==> src/rtl/ps2_pkg.sv <==
// ps2_pkg -- shared types and constants for the PS/2 host transmitter.
//   ps2_state_e      : transmit FSM states
//   ACK_OK / ACK_ERR : encodings of the latched device acknowledge
//   FILT_LEN         : cycles the synchronized clock must be stable on each side of a falling edge
//   POS_STOP         : shift position of the stop bit (0..7 data, 8 parity, 9 stop)
//   us_to_cycles / ms_to_cycles / cnt_width : cycle-count helpers for the timers
package ps2_pkg;

    typedef enum logic [2:0] {
        ST_IDLE      = 3'd0,
        ST_INHIBIT   = 3'd1,
        ST_REQ       = 3'd2,
        ST_SHIFT     = 3'd3,
        ST_ACK       = 3'd4,
        ST_WAIT_IDLE = 3'd5
    } ps2_state_e;

    localparam logic       ACK_OK   = 1'b1;
    localparam logic       ACK_ERR  = 1'b0;
    localparam int         FILT_LEN = 4;
    localparam logic [3:0] POS_STOP = 4'd9;

    // 64-bit intermediate: 120 us * 100 MHz overflows 32 bits.
    function automatic int us_to_cycles(input int hz, input int us);
        return int'((longint'(hz) * longint'(us)) / longint'(1_000_000));
    endfunction

    function automatic int ms_to_cycles(input int hz, input int ms);
        return int'((longint'(hz) * longint'(ms)) / longint'(1_000));
    endfunction

    // Width of a counter that must hold 0..n-1.
    function automatic int cnt_width(input int n);
        return (n < 2) ? 1 : $clog2(n);
    endfunction

endpackage

==> src/rtl/ps2_edge_filter.sv <==
// ps2_edge_filter -- 2-flop synchronizers for the raw PS/2 lines plus a
// glitch-filtered falling-edge detector on the clock line.
//   clk, rst_n   : system clock, async active-low reset
//   i_clk_raw    : raw PS/2 clock line
//   i_data_raw   : raw PS/2 data line
//   o_clk_s      : synchronized clock line
//   o_data_s     : synchronized data line
//   o_fall       : one-cycle pulse on a filtered falling edge
module ps2_edge_filter
    import ps2_pkg::*;
(
    input  logic clk,
    input  logic rst_n,
    input  logic i_clk_raw,
    input  logic i_data_raw,
    output logic o_clk_s,
    output logic o_data_s,
    output logic o_fall
);

    logic [1:0]          r_clk_sync;
    logic [1:0]          r_data_sync;
    logic [FILT_LEN-1:0] r_hist;
    logic                r_filt;

    // Idle bus is high, so everything resets to 1.
    always_ff @(posedge clk or negedge rst_n) begin
        if (!rst_n) begin
            r_clk_sync  <= '1;
            r_data_sync <= '1;
            r_hist      <= '1;
            r_filt      <= 1'b1;
        end else begin
            r_clk_sync  <= {r_clk_sync[0], i_clk_raw};
            r_data_sync <= {r_data_sync[0], i_data_raw};
            r_hist      <= {r_hist[FILT_LEN-2:0], r_clk_sync[1]};
            // Filtered level only flips after FILT_LEN identical samples.
            if (&r_hist)
                r_filt <= 1'b1;
            else if (~|r_hist)
                r_filt <= 1'b0;
        end
    end

    assign o_clk_s  = r_clk_sync[1];
    assign o_data_s = r_data_sync[1];
    // Filtered level was high and the last FILT_LEN samples are all low.
    assign o_fall   = r_filt & ~|r_hist;

endmodule

==> src/rtl/ps2_host_tx.sv <==
// ps2_host_tx -- PS/2 host-to-device byte transmitter (open-drain outputs).
//   Parameters: CLK_HZ (system clock), INHIBIT_US (clock-low inhibit),
//               TIMEOUT_MS (device-clocking watchdog limit)
//   tx_valid/tx_data/tx_ready : byte request handshake, accepted in IDLE only
//   tx_done / tx_err          : one-cycle completion pulses (ACK seen / not seen or timeout)
//   busy                      : high from acceptance to completion
//   PS2_clk/PS2_data          : raw bus lines
//   PS2_clk_oe/PS2_data_oe    : 1 pulls the corresponding line low
// Optional feature: define PS2_TX_WATCHDOG_EN to add the device-clocking watchdog.
module ps2_host_tx
    import ps2_pkg::*;
#(
    parameter int CLK_HZ     = 100_000_000,
    parameter int INHIBIT_US = 120,
    parameter int TIMEOUT_MS = 15
) (
    input  logic       clk,
    input  logic       rst_n,
    input  logic       tx_valid,
    input  logic [7:0] tx_data,
    output logic       tx_ready,
    output logic       tx_done,
    output logic       tx_err,
    output logic       busy,
    input  logic       PS2_clk,
    input  logic       PS2_data,
    output logic       PS2_clk_oe,
    output logic       PS2_data_oe
);

    localparam int INH_RAW = us_to_cycles(CLK_HZ, INHIBIT_US);
    localparam int INH_CYC = (INH_RAW < 1) ? 1 : INH_RAW;
    localparam int INH_W   = cnt_width(INH_CYC);
    localparam logic [INH_W-1:0] INH_LAST = INH_W'(INH_CYC - 1);

    ps2_state_e       r_state, w_next;
    logic [7:0]       r_byte;
    logic             r_par;
    logic [3:0]       r_pos;
    logic [INH_W-1:0] r_inh_cnt;
    logic             r_ack_ok;
    logic             w_clk_s, w_data_s, w_fall;
    logic             w_inh_last;
    logic             w_lines_high;
    logic [9:0]       w_frame;
    logic             w_wd_exp;

    ps2_edge_filter u_filt (
        .clk        (clk),
        .rst_n      (rst_n),
        .i_clk_raw  (PS2_clk),
        .i_data_raw (PS2_data),
        .o_clk_s    (w_clk_s),
        .o_data_s   (w_data_s),
        .o_fall     (w_fall)
    );

    assign w_inh_last   = (r_state == ST_INHIBIT) && (r_inh_cnt == INH_LAST);
    assign w_lines_high = w_clk_s & w_data_s;
    // Bits in shift order: data[0..7], parity, stop.
    assign w_frame      = {1'b1, r_par, r_byte};

`ifdef PS2_TX_WATCHDOG_EN
    localparam int WD_RAW = ms_to_cycles(CLK_HZ, TIMEOUT_MS);
    localparam int WD_CYC = (WD_RAW < 1) ? 1 : WD_RAW;
    localparam int WD_W   = cnt_width(WD_CYC);
    localparam logic [WD_W-1:0] WD_LAST = WD_W'(WD_CYC - 1);

    logic [WD_W-1:0] r_wd_cnt;
    logic            w_wd_run;

    assign w_wd_run = (r_state == ST_REQ) || (r_state == ST_SHIFT) ||
                      (r_state == ST_ACK) || (r_state == ST_WAIT_IDLE);
    assign w_wd_exp = w_wd_run && (r_wd_cnt == WD_LAST);

    // Restarts on every device edge, so it only fires if the device stalls.
    always_ff @(posedge clk or negedge rst_n) begin
        if (!rst_n)
            r_wd_cnt <= '0;
        else if (!w_wd_run || w_fall)
            r_wd_cnt <= '0;
        else
            r_wd_cnt <= r_wd_cnt + 1'b1;
    end
`else
    assign w_wd_exp = 1'b0;
`endif

    // State register
    always_ff @(posedge clk or negedge rst_n) begin
        if (!rst_n)
            r_state <= ST_IDLE;
        else
            r_state <= w_next;
    end

    // Next-state logic. Falls in IDLE/INHIBIT are deliberately ignored.
    always_comb begin
        w_next = r_state;
        case (r_state)
            ST_IDLE:      if (tx_valid)                        w_next = ST_INHIBIT;
            ST_INHIBIT:   if (w_inh_last)                      w_next = ST_REQ;
            ST_REQ:       if (w_fall)                          w_next = ST_SHIFT;
            ST_SHIFT:     if (w_fall && (r_pos == POS_STOP))   w_next = ST_ACK;
            ST_ACK:                                            w_next = ST_WAIT_IDLE;
            ST_WAIT_IDLE: if (w_lines_high)                    w_next = ST_IDLE;
            default:                                           w_next = ST_IDLE;
        endcase
        if (w_wd_exp)
            w_next = ST_IDLE;
    end

    // Datapath: latched byte, inhibit timer, shift position, ACK capture.
    always_ff @(posedge clk or negedge rst_n) begin
        if (!rst_n) begin
            r_byte    <= '0;
            r_par     <= 1'b0;
            r_pos     <= '0;
            r_inh_cnt <= '0;
            r_ack_ok  <= ACK_ERR;
        end else begin
            case (r_state)
                ST_IDLE: if (tx_valid) begin
                    r_byte    <= tx_data;
                    r_par     <= ~^tx_data;
                    r_pos     <= '0;
                    r_inh_cnt <= '0;
                    r_ack_ok  <= ACK_ERR;
                end
                ST_INHIBIT: if (!w_inh_last)
                    r_inh_cnt <= r_inh_cnt + 1'b1;
                // The REQ->SHIFT edge presents position 0; later edges advance.
                ST_SHIFT: if (w_fall) begin
                    if (r_pos != POS_STOP)
                        r_pos <= r_pos + 4'd1;
                    else
                        r_ack_ok <= w_data_s ? ACK_ERR : ACK_OK;
                end
                default: ;
            endcase
        end
    end

    // Outputs are decoded from registered state so an async reset releases
    // the bus in the same instant.
    always_comb begin
        tx_ready    = (r_state == ST_IDLE);
        busy        = (r_state != ST_IDLE);
        PS2_clk_oe  = (r_state == ST_INHIBIT);
        PS2_data_oe = 1'b0;
        tx_done     = 1'b0;
        tx_err      = w_wd_exp;
        case (r_state)
            ST_INHIBIT:   PS2_data_oe = w_inh_last;
            ST_REQ:       PS2_data_oe = 1'b1;
            ST_SHIFT:     PS2_data_oe = ~w_frame[r_pos];
            ST_WAIT_IDLE: if (w_lines_high && !w_wd_exp) begin
                tx_done = (r_ack_ok == ACK_OK);
                tx_err  = (r_ack_ok == ACK_ERR);
            end
            default: ;
        endcase
        if (w_wd_exp) begin
            PS2_clk_oe  = 1'b0;
            PS2_data_oe = 1'b0;
        end
    end

endmodule
==> config.mk <==
export PLATFORM = ihp-sg13g2
export DESIGN_NAME = ps2_host_tx
export DESIGN_NICKNAME = d
export VERILOG_FILES = /design/src/rtl/ps2_pkg.sv /design/src/rtl/ps2_edge_filter.sv /design/src/rtl/ps2_host_tx.sv
export SDC_FILE = /design/constraint.sdc
export NUM_CORES = 1
export LEC_CHECK = 0
export BUFFER_PORTS_ARGS = -buffer_cell sg13g2_buf_2
export CAP_MARGIN = 20
export CELL_PAD_IN_SITES_DETAIL_PLACEMENT = 2
export CELL_PAD_IN_SITES_GLOBAL_PLACEMENT = 2
export CORE_MARGIN = 20
export CORE_UTILIZATION = 37
export DETAILED_ROUTE_END_ITERATION = 10
export HOLD_SLACK_MARGIN = 0.15
export PLACE_DENSITY = 0.85
export SYNTH_ARGS = -nofsm -noshare
export SYNTH_HDL_FRONTEND = slang
export SYNTH_SLANG_ARGS = --single-unit
export TNS_END_PERCENT = 50
==> constraint.sdc <==
create_clock -name clk -period 1.1 [get_ports clk]
set_input_delay 0.275 -clock clk [delete_from_list [all_inputs] [get_ports clk]]
set_output_delay 0.275 -clock clk [all_outputs]
set_load 0.02 [all_outputs]
==> run metrics, run 1 <==
status finished with violations; failing checks negative setup slack; # fillers approximately 580; vias in the first global route ~1800; via count 1622; measured slew at the worst slew-check pin ~0.16 ns; Final Skew 0.00906 ns; Die Span Y ~140 um; slowest library cell on the worst path dfrbpq_2; fmax between 700 and 800 MHz; post-synthesis sequential area ratio ~54%; Setup violations, final 24; placed wire-length estimate approximately 5300 um; cells after synthesis 194; RSZ-0062 raised after global routing yes; Yosys reg bits 40; Top Ports 19; Crit Path Max Fanout 4; largest stage delay on the critical path about 0.21 ns; TritonCTS Buffers 9; Buf+Inv Stages, Crit Path 2; initial core utilization between 30% and 40%; pre-CTS WS -0.0920 ns; Rel. slew slack a little over nine tenths; leakage about 320 nW; Logic pwr share between 10% and 20%; clock network fraction of total power 18.3%; H-tree levels 3; Final WS setup -0.311 ns; antenna cells 0; final core utilization ~50%; Critical Path Source Type flop; max-fanout violation count 0; commonest non-fill, non-tap cells in the layout 43 x buf_1, 34 x dfrbpq_1, 26 x buf_2; wirelength, routed 7380 um; Pre-Repair DR Iteration Count 4; layout net count between 200 and 300; GP Congestion around 0.5; Hold Vio Cnt, Final 0; clk sinks 40; placed cell area ~4100 um2; Post-Syn Area around 3600 um2; hold depth 0; TritonCTS clock tree built; Reg2Reg Depth 8; Rows 25; # port buffers 18; power per cell area between 700 and 800 nW/um2; vias per std cell between 5 and 6; Synth area leaders dfrbpq_1 54%, mux2_1 5.0%, o21ai_1 3.3%; crit end category output pin; CP Cell Sequence mux4_1 > nand2_1 > and3_1 > a221oi_1 > inv_1 > buf_2; Worst Path Arrival around 1.1 ns; Layout area overhead 28.6%; number of unique standard cell types used by synthesis 29; syn avg cell area ~19 um2; share of layout cells above drive strength 1 roughly 29%; clk slew on worst S/H paths 0.04 ns; total grt overflow 0; Die W 139 um; drt drc 0; first-pass GRT wire length ~11000 um; die area ~19000 um2; initial antenna violation count 0; Design Area, Final between 4000 and 5000 um2; min Tclk post-route 1.41 ns; Clk Tree Root Cell buf_4; tap cells 0; commonest non-fill, non-tap cell in the layout buf_1; DR iter-0 viols 84; worst hold slack roughly 0.20 ns; period utilization 128%; Core ar. a little over 9000 um2; Max Root-Sink Buffers 2; worst-skew pair later-pin latency between 0.2 and 0.25 ns; yosys warns 1; Worst EP required about 0.8 ns; cell depth of the worst setup path 6; number of max-cap violations 0; post-route ant nets 0; HP Class reg2reg; DR WL/cell approximately 26 um; Max Slew Vio Count 0; syn nets ~210; fin cells between 200 and 300; Top delay family on crit path flip-flops; largest area contributor in the netlist dfrbpq_1; Setup Crit Path Kind reg2out; Sequential Power Share approximately 67%; P_int 0.00274 W; Cells after DPL about 250; share of the synthesized area in the top cell type between 50% and 60%; sw power ~0.00064 W; Total GRT Usage ~5.3%; largest net degree at the start of global routing 9; Max VDD drop 7.07 mV; Sw Ratio between 10% and 20%
## metal layers
metal / up-vias / global-route usage (%) / routed length, um
Metal5: - / 0 / 0
Metal4: 0 / 0 / 19
Metal3: 6 / 8.02 / 2960
Metal2: 747 / 14.1 / 4400
Metal1: 869 / - / -
## layout make-up
type | count | area (um2) | share of cell area (%)
repair buffers | 84 | 860 | 18.6
clock buffers | 9 | 131 | 2.82
flip-flops and latches | 40 | 1970 | 42.6
multi-input cells | 138 | 1610 | 34.9
inverters | 9 | 52.6 | 1.14
## synth_stat cells
cell / instances
a21o_1: 3
buf_4: 1
inv_1: 9
o21ai_1: 13
buf_2: 3
mux4_1: 2
nor2_1: 14
nand3b_1: 9
a21oi_1: 10
nor2b_1: 4
or2_1: 2
nand2_1: 14
and2_1: 8
or3_1: 3
and4_1: 3
nor3_2: 1
a221oi_1: 1
a21oi_2: 1
nand3_1: 8
xor2_1: 7
nand2b_1: 7
dfrbpq_1: 40
buf_1: 3
nor3_1: 5
nor2_2: 3
xnor2_1: 6
mux2_1: 10
and3_1: 2
nand4_1: 2
## through the flow
| stage | total power [W] | TNS [ns] |
|---|---|---|
| 6_report | 0.00338 | -1.97 |
| 5_1_grt | 0.00350 | -3.12 |
| 4_1_cts | 0.00337 | -1.44 |
| 3_5_place_dp | 0.00272 | -0.246 |
| 3_3_place_gp | 0.00269 | -0.0375 |
| 2_1_floorplan | 0.00253 | 0 |
## flip-flops by register name, indices dropped and copies added (netlist names), 2 cells and up
| register | flops |
|---|---|
| r_state | 3 |
| u_filt.r_hist | 4 |
| r_byte | 8 |
| r_inh_cnt | 14 |
| u_filt.r_data_sync | 2 |
| u_filt.r_clk_sync | 2 |
| r_pos | 4 |
## repair_timing
action                                  in CTS  in global routing
endpoints found under the hold margin        2                  0
setup buffers                               14                  9
hold buffers                                 2                  0
endpoints found under the setup margin      16                 35
gates resized for setup                     24                 26
pin swaps                                   12                 12
## logic make-up after synthesis
group / after synthesis / synth area share, %
multiplexers: 12 / 7.16
AO/OA/AOI/OAI: 28 / 7.67
buffers and inverters: 16 / 3.13
AND/OR/NAND/NOR: 85 / 22.3
XOR/XNOR: 13 / 5.24
flip-flops: 40 / 54.5
## power by group through the flow
stage	registers [W]	clock network [W]	logic, W
after floorplan	0.00228	0	0.000252
after global placement	0.00228	0	0.000416
after detailed placement	0.00229	0	0.000434
after CTS	0.00227	0.000638	0.000466
after global routing	0.00229	0.000682	0.000530
final	0.00228	0.000618	0.000486
## final timing paths
| kind | startpoint | endpoint | slack [ns] |
|---|---|---|---|
| hold / removal | u_filt.r_data_sync[0]$_DFF_PN1_ | u_filt.r_data_sync[1]$_DFF_PN1_ | 0.20 |
| setup reg to reg | r_state[1]$_DFFE_PN0P_ | r_inh_cnt[13]$_DFFE_PN0P_ | -0.08 |
| max in group asynchronous | rst_n | r_inh_cnt[12]$_DFFE_PN0P_ | 0.54 |
| min in group asynchronous | rst_n | r_inh_cnt[1]$_DFFE_PN0P_ | 0.24 |
| setup / recovery | r_pos[0]$_DFFE_PN0P_ | PS2_data_oe | -0.31 |
| hold reg to reg | u_filt.r_data_sync[0]$_DFF_PN1_ | u_filt.r_data_sync[1]$_DFF_PN1_ | 0.20 |
Note: power is estimated with default switching activity, not from simulation.
==> run 2, diff against run 1 <==
==> constraint.sdc (replaced) <==
create_clock -name clk -period 1.1 [get_ports clk]
set_input_delay 0.275 -clock clk [delete_from_list [all_inputs] [get_ports clk]]
set_output_delay 0.275 -clock clk [all_outputs]
set_load 0.005 [all_outputs]
==> run 2 against run 1 <==
- core utilization is 0.70 points lower
- first-iteration DRC count is 1.2% lower
- sequential cell count stayed put
- clock skew is 0.0043 ns lower
- largest power group unchanged
- highest routed layer unchanged
- the flow still finishes with violations (negative setup slack)
- die area stayed put
- count of clock-buffer cells in the layout stayed put
- sequential power hardly changed
- critical endpoint unchanged
- sequential share of layout area is 0.61 points higher
==> run metrics, run 2 (same netlist as run 1, synthesis figures left out) <==
commonest non-fill, non-tap cells in the layout 47 x buf_1, 34 x dfrbpq_1, 26 x buf_2; clk sinks 40; footprint of the multi-input gates between 1500 and 2000 um2; Register Area 1970 um2; Worst EP required a little over 0.8 ns; HP Class reg2reg; pre-CTS WS -0.0451 ns; Rel. slew slack ~92%; clk slew on worst S/H paths around 0.040 ns; Max VDD drop about 6.3 mV; slowest library cell on the worst path and4_2; commonest non-fill, non-tap cell in the layout buf_1; Worst Path Arrival 1.07 ns; P_int approximately 0.0027 W; antenna cells 0; total grt overflow 0; crit end category output pin; fmax roughly 740 MHz; Top delay family on crit path simple AND/OR/NAND/NOR gates; die area 19200 um2; Clk Tree Root Cell buf_4; sw power around 0.00065 W; post-route ant nets 0; max-fanout violation count 0; Sequential Power Share roughly two thirds; placed cell area about 4000 um2; Die W about 140 um; number of max-cap violations 0; Layout area overhead 26.8%; initial core utilization between 30 and 40%; Cells after DPL 251; # fillers between 500 and 600; CP Cell Sequence and4_2 > and2_2 > and2_1 > a221oi_1 > inv_1 > buf_2; GP Congestion slightly below 0.5; Top Ports 19; largest stage delay on the critical path roughly 0.21 ns; vias per std cell 5.93; Crit Path Max Fanout 4; Pre-Repair DR Iteration Count 4; initial antenna violation count 0; placed wire-length estimate between 5000 and 6000 um; RSZ-0062 raised after global routing yes; Max Slew Vio Count 0; Max Root-Sink Buffers 2; worst-skew pair later-pin latency ~0.23 ns; failing checks negative setup slack; first-pass GRT wire length 11600 um; Core ar. 9300 um2; max reg flops 14; DR WL/cell approximately 28 um; H-tree levels 3; Buf+Inv Stages, Crit Path 2; layout net count 294; Sw Ratio around a fifth; Die Span Y ~140 um; Setup violations, final 12; leakage 320 nW; worst hold slack a little over 0.2 ns; min Tclk post-route approximately 1.3 ns; status finished with violations; wirelength, routed about 7700 um; clock network fraction of total power around 18%; Critical Path Source Type flop; drt drc 0; tap cells 0; TritonCTS Buffers 9; Reg with most FFs r_inh_cnt; DR iter-0 viols 83; Final WS setup -0.249 ns; Total GRT Usage around 5.5%; Rows 25; fin cells 279; TritonCTS clock tree built; share of layout cells above drive strength 1 between 20 and 30%; largest registers r_inh_cnt x14, r_byte x8; measured slew at the worst slew-check pin 0.210 ns; setup_tns -0.471 ns; power per cell area 741 nW/um2; Setup Crit Path Kind reg2out; Design Area, Final around 4600 um2; via count 1654; vias in the first global route 1739; Hold Vio Cnt, Final 0; Final Skew 0.00472 ns; # port buffers 18; largest net degree at the start of global routing 9; period utilization 123%; Logic pwr share between 10 and 15%
[run 2: metal layers]
metal,routed length [um],track usage (%),part of all wire (%)
Metal2,4760,15.9,62
Metal3,2840,7.35,37
Metal5,0,0,0
Metal4,94,0,1.2
[run 2: worst paths after layout]
kind / startpoint / to / slack, ns / cells after the start
min in group asynchronous: rst_n / r_inh_cnt[1]$_DFFE_PN0P_ / 0.38 / 2
hold reg to reg: u_filt.r_data_sync[0]$_DFF_PN1_ / u_filt.r_data_sync[1]$_DFF_PN1_ / 0.20 / 0
setup / recovery: r_inh_cnt[3]$_DFFE_PN0P_ / PS2_data_oe / -0.25 / 6
hold / removal: u_filt.r_data_sync[0]$_DFF_PN1_ / u_filt.r_data_sync[1]$_DFF_PN1_ / 0.20 / 0
max in group asynchronous: rst_n / r_byte[2]$_DFFE_PN0P_ / 0.53 / 2
setup reg to reg: r_state[2]$_DFFE_PN0P_ / r_inh_cnt[12]$_DFFE_PN0P_ / -0.03 / 7
[run 2: worst register-to-register path, delay by kind of cell (launching register included)]
family,cells,stage delay (ns)
DFF,1,0.20
AOI/OAI and AO/OA,1,0.12
and+or+nand+nor,3,0.40
buffers and inverters,3,0.28
[run 2: cell type report]
type	instances	area share, %
flip-flops and latches	40	43.2
repair buffers	83	17.8
inverters	9	1.19
multi-input cells	138	35.0
clock buffers	9	2.86
[run 2: metrics by stage]
step / total power, W / util [%]
CTS: 0.00336 / 47.1
global route: 0.00351 / 49.1
detailed placement: 0.00271 / 43.8
global placement: 0.00268 / 43.8
finish: 0.00338 / 49.1
floorplan: 0.00253 / -
[run 2: power groups by stage]
stage	sequential, W	combinational (W)	clock (W)
after floorplan	0.00228	0.000251	0
after global placement	0.00227	0.000409	0
after detailed placement	0.00228	0.000432	0
after CTS	0.00226	0.000453	0.000644
after global routing	0.00228	0.000540	0.000691
final	0.00227	0.000490	0.000623
[run 2: repair_timing]
item / CTS / global route
endpoints found under the hold margin: 2 / 0
cloned: 0 / 0
setup buffers: 9 / 10
setup endpoints to repair: 13 / 35
pin swaps: 11 / 17
gates resized for setup: 19 / 22
hold buffers: 2 / 0
==> run 3, diff against run 2 <==
--- a/config.mk
+++ b/config.mk
@@ -10,10 +10,10 @@
 export CELL_PAD_IN_SITES_DETAIL_PLACEMENT = 2
 export CELL_PAD_IN_SITES_GLOBAL_PLACEMENT = 2
 export CORE_MARGIN = 20
-export CORE_UTILIZATION = 37
+export CORE_UTILIZATION = 41
 export DETAILED_ROUTE_END_ITERATION = 10
 export HOLD_SLACK_MARGIN = 0.15
-export PLACE_DENSITY = 0.85
+export PLACE_DENSITY = 0.89
 export SYNTH_ARGS = -nofsm -noshare
 export SYNTH_HDL_FRONTEND = slang
 export SYNTH_SLANG_ARGS = --single-unit
==> constraint.sdc (replaced) <==
create_clock -name clk -period 1.32 [get_ports clk]
set_input_delay 0.33 -clock clk [delete_from_list [all_inputs] [get_ports clk]]
set_output_delay 0.33 -clock clk [all_outputs]
set_load 0.005 [all_outputs]
==> run 3 against run 2 <==
- the run still ends with negative setup slack unresolved
- sequential share of layout area increased by 5.7 points
- critical path depth is 1 lower
- via count decreased by 7.4%
- cell count is 15% lower
- count of clock-buffer cells in the layout is the same
- sequential power is 15% lower
- critical path type unchanged
- critical endpoint unchanged
==> run metrics, run 3 (same netlist as run 1, synthesis figures left out) <==
vias in the first global route 1680; Metal2 usage between 10% and 20%; period utilization 108%; Cells after DPL 223; first-pass GRT wire length roughly 11000 um; antenna cells 0; Sw Ratio 18.2%; Design Area, Final between 4000 and 5000 um2; Metal4 Track Usage GR less than 1%; DR iter-0 viols 85; commonest non-fill, non-tap cell in the layout dfrbpq_1; Crit Path Max Fanout 4; max-fanout violation count 0; Clk Tree Root Cell buf_4; worst r2r src r_inh_cnt[3]$_DFFE_PN0P_; fmax 703 MHz; Die Span Y approximately 130 um; Top Ports 19; max reg flops 14; tap cells 0; Rel. slew slack 90.8%; worst-skew pair later-pin latency roughly 0.23 ns; clk slew on worst S/H paths roughly 0.040 ns; Logic pwr share about 11%; worst hold slack 0.200 ns; RSZ-0062 raised after global routing yes; Max Root-Sink Buffers 2; vias per std cell between 6 and 7; Max VDD drop ~3.5 mV; clock network fraction of total power a little under a fifth; power per cell area between 600 and 700 nW/um2; P_int roughly 0.0022 W; # port buffers 18; share of layout cells above drive strength 1 between 20% and 30%; drt drc 0; Reg2Reg Depth 6; fin cells between 200 and 250; final core utilization roughly 48%; H-tree levels 3; Worst EP required a little under 1 ns; Reg with most FFs r_inh_cnt; clk sinks 40; status finished with violations; DR WL/cell roughly 29 um; Pre-Repair DR Iteration Count 4; placed cell area around 3800 um2; Top Usage Layer GRT Metal2; placed wire-length estimate around 5000 um; Hold Vio Cnt, Final 0; Total GRT Usage 5.75%; Critical Path Source Type flop; largest registers r_inh_cnt x14, r_byte x8; post-route ant nets 0; sw power between 0.0004 and 0.0005 W; die area between 15000 and 20000 um2; HP Class reg2reg; Max Slew Vio Count 0; Final Skew 0.00509 ns; Setup Crit Path Kind reg2out; Die W 134 um; crit end category output pin; Sequential Power Share 70.3%; Final WS setup -0.103 ns; crit path launch r_pos[0]$_DFFE_PN0P_; wirelength, routed approximately 6800 um; GP Congestion slightly below 0.5; via count approximately 1500; Worst Path Arrival approximately 1.1 ns; leakage slightly below 300 nW; min Tclk post-route roughly 1.4 ns; total grt overflow 0; Metal3 Track Usage GR approximately 7.9%; measured slew at the worst slew-check pin 0.232 ns; pre-CTS WS 0.0933 ns; initial core utilization 42.6%; Layout area overhead 12.6%; hold depth 0; # fillers 530; min-delay src u_filt.r_clk_sync[0]$_DFF_PN1_; layout net count approximately 250; initial antenna violation count 0; TritonCTS clock tree built; Setup violations, final 1; Rows 24; commonest non-fill, non-tap cells in the layout 30 x dfrbpq_1, 21 x buf_2, 21 x buf_1; largest net degree at the start of global routing 9; failing checks negative setup slack; TritonCTS Buffers 9; Core ar. about 8400 um2; number of max-cap violations 0
run 3: cell count changes in the layout (fill, tap and decap cells not counted), moves of 2 or more:
cell           before  now
buf_1              47   21
buf_8               6    0
buf_2              26   21
dfrbpq_1           34   30
dfrbpq_2            6   10
nor3_1              2    5
nor3_2              4    1
a21oi_1             7    9
a21oi_2             4    2
dlygate4sd3_1       2    0
nand2_1            10   12
nand2_2             4    2
nor2_1             12   14
nor2_2              5    3
run 3: routing by layer:
layer   part of all wire [%]  routed length (um)
Metal4                   3.4                 232
Metal2                    58                3950
Metal5                     0                   0
Metal3                    38                2610
run 3: worst paths after layout:
kind	endpoint	slack [ns]
max in group asynchronous	r_inh_cnt[4]$_DFFE_PN0P_	0.70
worst min register to register	u_filt.r_clk_sync[1]$_DFF_PN1_	0.20
worst max register to register	r_inh_cnt[13]$_DFFE_PN0P_	0.12
worst min-delay path	u_filt.r_clk_sync[1]$_DFF_PN1_	0.20
min in group asynchronous	u_filt.r_data_sync[1]$_DFF_PN1_	0.52
worst max-delay path	PS2_data_oe	-0.10
run 3: timing repair:
| item | CTS | global route |
|---|---|---|
| hold buffers | 0 | 0 |
| pin swaps | 6 | 0 |
| endpoints found under the setup margin | 3 | 4 |
| resized for setup | 13 | 7 |
| setup buffers | 6 | 0 |
run 3: layout make-up:
type	count	area, um2	area share [%]
Timing Repair Buffer	42	343	8.47
Multi-Input combinational cell	138	1550	38.3
Sequential cell	40	1980	48.8
Clock buffer	9	131	3.23
Inverter	9	49.0	1.21
run 3: power groups by stage:
stage                     combinational (W)  clock (W)  sequential [W]
after detailed placement           0.000281          0         0.00193
final                              0.000306   0.000507         0.00192
after global routing               0.000343   0.000567         0.00194
after CTS                          0.000305   0.000526         0.00192
after floorplan                    0.000209          0         0.00190
after global placement             0.000268          0         0.00191
run 3: per-stage QoR:
stage	setup TNS, ns	total power, W
after floorplan	0	0.00211
after global placement	0	0.00218
after detailed placement	0	0.00221
after CTS	-0.0677	0.00275
after global routing	-0.186	0.00285
final	-0.103	0.00274
run 3: critical path: stages (launching register included):
cell	delay [ns]
dfrbpq_2	0.21
mux4_1	0.20
nand3b_1	0.10
a221oi_1	0.19
inv_1	0.08
buf_2	0.09
